$ cat src/rtl/button_debouncer.sv
// Debounces a raw asynchronous button into a clean level: synchronizer chain,
// stability counter and four-state settle FSM with registered level/busy outputs.
module button_debouncer #(
  parameter int   STABLE_CYCLES = 1000,
  parameter int   SYNC_STAGES   = 2,
  parameter logic RESET_LEVEL   = 1'b0
) (
  input  logic in_clock,
  input  logic in_reset,
  input  logic in_button,
  output logic out_level,
  output logic out_busy
);

  localparam int CNT_W = $clog2(STABLE_CYCLES + 1);
  localparam logic [CNT_W:0] LIMIT = (CNT_W + 1)'(STABLE_CYCLES);

  typedef enum logic [1:0] {
    STABLE_LOW,
    WAIT_HIGH,
    STABLE_HIGH,
    WAIT_LOW
  } state_t;

  localparam state_t RESET_STATE = RESET_LEVEL ? STABLE_HIGH : STABLE_LOW;

  logic [SYNC_STAGES-1:0] sync_chain_q;
  logic                   sync_q;
  state_t                 state_q, state_d;
  logic [CNT_W-1:0]       cnt_q, cnt_d;
  logic                   level_q, level_d;
  logic                   busy_q, busy_d;

  // True when the sample being taken this cycle completes the stability window.
  function automatic logic settled(input logic [CNT_W-1:0] cnt);
    return ({1'b0, cnt} + (CNT_W + 1)'(1)) == LIMIT;
  endfunction

  assign sync_q = sync_chain_q[SYNC_STAGES-1];

  always_ff @(posedge in_clock) begin
    if (in_reset) begin
      sync_chain_q <= {SYNC_STAGES{RESET_LEVEL}};
    end else begin
      sync_chain_q <= {sync_chain_q[SYNC_STAGES-2:0], in_button};
    end
  end

  always_comb begin
    state_d = state_q;
    cnt_d   = cnt_q;
    level_d = level_q;
    case (state_q)
      STABLE_LOW: begin
        if (sync_q) begin
          if (STABLE_CYCLES == 1) begin
            level_d = 1'b1;
            state_d = STABLE_HIGH;
            cnt_d   = '0;
          end else begin
            state_d = WAIT_HIGH;
            cnt_d   = CNT_W'(1);
          end
        end else begin
          cnt_d = '0;
        end
      end
      WAIT_HIGH: begin
        if (!sync_q) begin
          state_d = STABLE_LOW;
          cnt_d   = '0;
        end else if (settled(cnt_q)) begin
          level_d = 1'b1;
          state_d = STABLE_HIGH;
          cnt_d   = '0;
        end else begin
          cnt_d = cnt_q + CNT_W'(1);
        end
      end
      STABLE_HIGH: begin
        if (!sync_q) begin
          if (STABLE_CYCLES == 1) begin
            level_d = 1'b0;
            state_d = STABLE_LOW;
            cnt_d   = '0;
          end else begin
            state_d = WAIT_LOW;
            cnt_d   = CNT_W'(1);
          end
        end else begin
          cnt_d = '0;
        end
      end
      WAIT_LOW: begin
        if (sync_q) begin
          state_d = STABLE_HIGH;
          cnt_d   = '0;
        end else if (settled(cnt_q)) begin
          level_d = 1'b0;
          state_d = STABLE_LOW;
          cnt_d   = '0;
        end else begin
          cnt_d = cnt_q + CNT_W'(1);
        end
      end
      default: begin
        state_d = RESET_STATE;
        cnt_d   = '0;
      end
    endcase
    // Busy is registered, so it is derived from the state being entered.
    busy_d = (state_d == WAIT_HIGH) || (state_d == WAIT_LOW);
  end

  always_ff @(posedge in_clock) begin
    if (in_reset) begin
      state_q <= RESET_STATE;
      cnt_q   <= '0;
      level_q <= RESET_LEVEL;
      busy_q  <= 1'b0;
    end else begin
      state_q <= state_d;
      cnt_q   <= cnt_d;
      level_q <= level_d;
      busy_q  <= busy_d;
    end
  end

  assign out_level = level_q;
  assign out_busy  = busy_q;

endmodule

$ cat config.mk
export PLATFORM = asap7
export DESIGN_NAME = button_debouncer
export DESIGN_NICKNAME = d
export VERILOG_FILES = /design/src/rtl/button_debouncer.sv
export SDC_FILE = /design/constraint.sdc
export NUM_CORES = 1
export LEC_CHECK = 0
export ABC_AREA = 0
export BUFFER_PORTS_ARGS = -buffer_cell BUFx4_ASAP7_75t_R
export CORE_MARGIN = 1.5
export CORE_UTILIZATION = 55
export CORNER = TC
export DETAILED_ROUTE_END_ITERATION = 10
export GPL_ROUTABILITY_DRIVEN = 0
export GPL_TIMING_DRIVEN = 0
export PLACE_DENSITY = 0.76
export SYNTH_ARGS = -nofsm -noshare
export SYNTH_HDL_FRONTEND = slang
export SYNTH_SLANG_ARGS = --single-unit
$ cat constraint.sdc
# times in ps, capacitances in fF
create_clock -name in_clock -period 295 [get_ports in_clock]
set_input_delay 29.5 -clock in_clock [delete_from_list [all_inputs] [get_ports in_clock]]
set_output_delay 29.5 -clock in_clock [all_outputs]
set_load 3 [all_outputs]
# [Yosys cells after proc, flatten, opt, wreduce, memory -nomap -nowiden]
# Index checks and enable logic that the tools add are counted.
[totals] regBits=16 inputBits=3
[op_classes] n_reduce_logical=4 add_sub_neg=2 eq_ne=10 n_mux=18
[ops] op="case mux 10 bit (4 select lines)" count=1
[ops] op="2-to-1 mux 10 bit" count=3
[ops] op="2-to-1 mux 2 bit" count=6
[ops] op="adder 10 x 1 -> 11 bit (second input constant)" count=1
[ops] op="== test 11 x 10 -> 1 bit (second input constant)" count=1
[ops] op="adder 10 x 1 -> 10 bit (second input constant)" count=1
[ops] op="!= test 2 bit (second input constant)" count=4
[ops] op="case mux 2 bit (4 select lines)" count=1
[ops] op="== test 2 bit (second input constant)" count=3
[ops] op="2-to-1 mux 1 bit" count=6
[ops] op="AND reduction 5 bit" count=1
[ops] op="== test 2 x 1 -> 1 bit (second input constant)" count=2
[ops] op="logical NOT 2 bit" count=1
[ops] op="case mux 1 bit (2 select lines)" count=1
[ops] op="nonzero test 2 bit" count=1
[ops] op="logical OR 1 bit" count=1

# [Logic depth before layout (Yosys ltp)]
# Gate-level depths: netlist (run 1).
[logic_depth] depth_word=7 ltp_mapped=4 ltp_nobuf=4

# [Least setup slack after synthesis (run 1)]
# OpenSTA, ideal clock, no wires.
[synth_timing] kind="reg-to-reg" startpoint="register cnt_q[0]" endpoint="register cnt_q[9]" t_arrival_ps=233.8 slack_ps=45.2 setup_time_ps=16.0 synth_period_minus_slack_ps=249.8 stages_incl_launch_ff=5 required_time_ps=279.0 cell_sequence="DFFHQNx1 > OR5x1 > OR5x1 > XOR2x2 > AND2x4"
[synth_between] elab_chain_cells=5
[synth_rtl] element="start, declared" line_no="30" text="logic [CNT_W-1:0] cnt_q, cnt_d;"
[synth_rtl] element="start signal, assigned" line_no="123" text="cnt_q <= cnt_d;"
[synth_rtl] element="adder 10 x 1 -> 11 bit" line_no="36" text="return ({1'b0, cnt} + (CNT_W + 1)'(1)) == LIMIT;"
[synth_rtl] element="== test 11 x 10 -> 1 bit" line_no="36"
[synth_rtl] element="2-to-1 mux 10 bit *" line_no="72, 98"
[synth_rtl] element="2-to-1 mux 10 bit (on tied branches)" line_no="95, 69"
[synth_rtl] element="case mux 10 bit (4 select lines) *" line_no="53" text="case (state_q)"
# Every way passes the cells marked *; elsewhere a longest branch is shown, timed or not.
# A chain may end at the register's enable or synchronous reset.

# [Worst setup path after layout (run 1)]
[layout_timing] startpoint="register cnt_q[3]" endpoint="register cnt_q[9]"
# Same word-level chain as after synthesis.

==> results of run 1 <==
## final timing paths
check                   from               to  slack, ps  cells after the start
max                 cnt_q[3]         cnt_q[9]         34                      4
min                in_button  sync_chain_q[0]          9                      2
max reg2reg         cnt_q[3]         cnt_q[9]         34                      4
min reg2reg  sync_chain_q[0]  sync_chain_q[1]         49                      1
## flip-flops by register name, indices dropped and copies added, names as in the netlist
register      cells
out_level         1
sync_chain_q      2
state_q           1
out_busy          1
cnt_q            10
## where the power goes
| part | switching (mW) | internal [mW] |
|---|---|---|
| logic | 0.00294 | 0.00402 |
| clock network | 0.0188 | 0.0138 |
| registers | 0.000668 | 0.0615 |
| total | 0.0224 | 0.0793 |
## critical path: stages (launching register included)
cell and delay [ps]:
DFFHQNx1 66, OR5x1 71, OR5x1 58, XOR2x2 38, AND2x4 18
## what timing repair did
action,CTS,global route
endpoints found under the hold margin,1,0
hold buffers,1,0
resized for setup,0,0
## final cells by class
class / count / area (um2)
clock buffers: 4 / 0.292
fillers: 66 / 4.64
inverters: 7 / 0.306
multi-input cells: 43 / 4.40
flip-flops and latches: 15 / 4.37
well taps: 28 / 0.816
repair buffers: 5 / 0.481
## cell usage in the layout (no fill, tap or decap), drive strengths merged
cell type,instances
INV,7
NOR2,2
AND2,6
OR3,4
OA21,1
OR4,3
OR5,4
DFFHQN,15
OA211,2
BUF,9
NAND2,5
AND3,8
XOR2,4
OAI21,2
OR2,2
## per-layer routing
metal / vias to the layer above / GRT usage / wire length (um)
M1: 242 / - / -
M2: 314 / 0.0661 / 50
M3: 23 / 0.0558 / 51
M4: 6 / 0.0175 / 8
M5: 0 / 0.0161 / 5
M6: 0 / 0 / 0
M7: - / 0 / 0
## stage by stage
| step | setup WS [ps] | power (mW) | hold slack, ps | std cells |
|---|---|---|---|---|
| after floorplan | 45.2 | 0.0690 | 25.0 | 65 |
| after global placement | 37.2 | 0.0715 | 48.4 | 97 |
| after detailed placement | 34.3 | 0.0715 | 49.6 | 97 |
| after CTS | 33.4 | 0.102 | 9.13 | 102 |
| after global routing | 29.2 | 0.105 | 6.44 | 102 |
| final | 33.8 | 0.102 | 9.04 | 102 |
## cells by family (layout without fill, tap and decap cells)
logic type / Yosys count / count (layout) / share of synthesized area
buffers and inverters: 7 / 16 / 0.0337
xor gates and xnor gates: 4 / 4 / 0.0706
DFF: 15 / 15 / 0.482
and+or+nand+nor: 34 / 34 / 0.352
AOI/OAI and AO/OA: 5 / 5 / 0.0626
==> flow_summary.toml, run 1 <==
[cells_and_area]
postLayoutCellArea_um2 = 10.7
n_antenna_cell = 0
area_growth_pct = 17.5
final_nets = 78
drive_gt1_frac = 0.324
fin_util = 0.697

[timing]
post-route-min-period_ps = 261
rsz0062_at_grt = "no"
worst_pin_slew_ps = 64.4
timing.setup.tns_ps = 0
setup_viol = 0
clock_skew_ps = 3.37
fmax_ghz = 3.83
finalHoldViolCount = 0
relSlewSlack = 0.799
maxSlewViolCount = 0
period_share = 0.885

[clock_network]
postCtsSetupBuffers = 0
clock-root-buffer = "BUFx2"
cts_sinks = 15
clk_pin_slew_ps = 27
clk_latency_ps = 43
clock_tree.buffer_depth = 2
cts_tree = "done"
cts_made_buffers = 3
htree_levels = 1

[logic_synthesis]
synth_most_common_cell = "DFFHQNx1"
syn_area_per_cell_um2 = 0.140
synthCells = 65
synth_seq_cells = 15
synth_top_cells_by_count = "DFFHQNx1, AND3x1, INVx1"
synth_area_leaders = "DFFHQNx1, AND3x1, XOR2x2, OR5x1, AND2x2"
ys.flop_type = "DFFHQNx1"
yosys.area.top_type_share = 0.482
ys_types = 15
yosys.area.top_type = "DFFHQNx1"
syn_area_um2 = 9.08
synth_nets = 68
yosysSeqAreaShare = 0.482
async_flop_share = 0
synth_warnings = 1

[worst_setup_path]
end_kind = "flip-flop"
crit_required_ps = 328
start_kind = "flip-flop"
critical_path_arrival_ps = 294
critPathKind = "reg -> reg"
cp_max_fo = 6

[routing]
dr.pass1.iters = 2
via_per_inst = 5.74
via_count = 585
ant_nets = 0
drt-initial-drc-count = 11
routed_wl_um = 115
drc = 0
wl_per_cell_um = 1.13

[die]
initial_core_util = 0.593
rows = 14
core_area_um2 = 15.3
die_h_um = 7.06
die_area_um2 = 49.9
ios = 5
die_x_um = 7.06

[run_status]
status = "finished clean"

[global_route]
overflow = 0
grt_max_degree = 10
track_usage = 0.0315
grt_first_pass_wirelength_um = 200
grt_pass1_vias = 518

[place]
dp_hpwl_um = 86.8
portBuffers = 4
place_area_um2 = 10.3

[power]
cellPowerDensity_mw_per_mm2 = 9530
p_leak_nw = 9.17
peakVddDrop_v = 0.00227

[job]
cap_violations = 0

[min_path]
worstHoldPathType = "in -> reg"
Note: power is estimated with default switching activity, not from simulation.
==> run 2, diff against run 1 <==
--- a/config.mk
+++ b/config.mk
@@ -13,6 +13,7 @@
 export DETAILED_ROUTE_END_ITERATION = 10
 export GPL_ROUTABILITY_DRIVEN = 0
 export GPL_TIMING_DRIVEN = 0
+export MAX_ROUTING_LAYER = M5
 export PLACE_DENSITY = 0.76
 export SYNTH_ARGS = -nofsm -noshare
 export SYNTH_HDL_FRONTEND = slang
==> flow_summary.toml, run 2 (synthesis results as in run 1) <==
[run_status]
status = "finished clean"

[cells_and_area]
postLayoutCellArea_um2 = 10.7
regMostFlops = "cnt_q"
final_cell_mix = "DFFHQNx1, AND3x1, INVx1"
final_common_cell = "DFFHQNx1"
area_growth_pct = 17.5
n_antenna_cell = 0
largest_register_ff_count = 10
n_fill_cell = 66
final_nets = 78
drive_gt1_frac = 0.324
top_regs = "cnt_q (10), sync_chain_q (2)"

[die]
die_h_um = 7.06
rows = 14
initial_core_util = 0.593
core_area_um2 = 15.3
ios = 5
die_x_um = 7.06
die_area_um2 = 49.9

[timing]
timing.setup.tns_ps = 0
rsz0062_at_grt = "no"
fmax_ghz = 3.83
setup_ws_ps = 33.7
period_share = 0.886
post-route-min-period_ps = 261
worst_pin_slew_ps = 65.4
finalHoldViolCount = 0
relSlewSlack = 0.796
setup_viol = 0
clock_skew_ps = 3.34
maxSlewViolCount = 0

[routing]
route.m3.wl_um = 53
routed_wl_um = 117
dr.pass1.iters = 2
via_per_inst = 5.63
wl_m4_um = 6
ant_nets = 0
wl_per_cell_um = 1.15
wl_m2_um = 53
drt-initial-drc-count = 8
via_count = 574
drc = 0

[worst_setup_path]
critPathCapture = "cnt_q[9]"
critical_path_arrival_ps = 294
cp_max_fo = 6
reg2reg_setup_slack_ps = 34
worstRegToRegCells = 4
critPathKind = "reg -> reg"
end_kind = "flip-flop"
timing.rr.start = "cnt_q[3]"
r2r-end = "cnt_q[9]"
crit_required_ps = 328
crit_start = "cnt_q[3]"
start_kind = "flip-flop"

[power]
peakVddDrop_v = 0.00227
power.switching_mw = 0.0225
switching_share = 0.221
cellPowerDensity_mw_per_mm2 = 9540
seqPwrFrac = 0.610
pwr-share-comb = 0.069
power_frac_clock = 0.321
p_leak_nw = 9.17
intPower_mw = 0.0793

[clock_network]
clk_latency_ps = 43
cts_sinks = 15
clock_tree.buffer_depth = 2
cts_resized = 0
cts_tree = "done"
htree_levels = 1
clk_pin_slew_ps = 27
cts_made_buffers = 3
clock-root-buffer = "BUFx2"

[place]
place_ws_ps = 34.3
place_area_um2 = 10.3
dp_hpwl_um = 86.8
portBuffers = 4

[global_route]
overflow = 0
grt_pass1_vias = 513
grt_first_pass_wirelength_um = 201
grt_max_degree = 10
track_usage = 0.0416

[min_path]
worstHoldPathType = "in -> reg"

[job]
cap_violations = 0
-- run 2: cell counts in the layout (fill, tap and decap cells not counted) --
No cell type changed its count.
-- run 2: what timing repair did --
item | CTS | global route
hold buffers | 1 | 0
hold endpoints to repair | 1 | 0
setup buffers | 0 | 0
-- run 2: through the flow --
stage               cells   util  hold WS (ps)  power [mW]
floorplan              65      -          25.0      0.0690
finish                102  0.697          8.95       0.102
global placement       97  0.673          48.4      0.0715
detailed placement     97  0.673          49.7      0.0715
global route          102  0.697          6.03       0.105
CTS                   102  0.697          9.12       0.102
-- run 2: metal layers --
layer  vias to the layer above  global-route usage  part of all wire
M7                           -                   -                 0
M4                           5              0.0200             0.051
M3                          16              0.0558              0.45
M6                           0                   -                 0
M2                         311              0.0661              0.45
M5                           0              0.0161             0.034
M1                         242                   -                 -
-- run 2: cell type report --
class                           instances  area, um2  share of cell area
Inverter                                7      0.306              0.0287
Sequential cell                        15       4.37               0.410
Tap cell                               28      0.816              0.0765
Timing Repair Buffer                    5      0.481              0.0451
Clock buffer                            4      0.292              0.0273
Multi-Input combinational cell         43       4.40               0.413
-- run 2: power by group through the flow --
stage / clock, mW / combinational, mW / sequential [mW]
global route: 0.0353 / 0.00723 / 0.0622
global placement: 0 / 0.00671 / 0.0648
finish: 0.0327 / 0.00698 / 0.0622
CTS: 0.0328 / 0.00700 / 0.0622
detailed placement: 0 / 0.00677 / 0.0648
floorplan: 0 / 0.00426 / 0.0647
-- run 2: how the worst min path moves through the flow --
stage / start / to / slack (ps) / depth (start not counted)
after detailed placement: sync_chain_q[0] / sync_chain_q[1] / 50 / 1
final: in_button / sync_chain_q[0] / 9 / 2
after floorplan: in_reset / sync_chain_q[1] / 25 / 1
after global placement: sync_chain_q[0] / sync_chain_q[1] / 48 / 1
after CTS: in_button / sync_chain_q[0] / 9 / 2
after global routing: in_button / sync_chain_q[0] / 6 / 2
-- run 2: critical path: stages (launching register included) --
cell	delay, ps
DFFHQNx1	66
OR5x1	71
OR5x1	58
XOR2x2	38
AND2x4	18
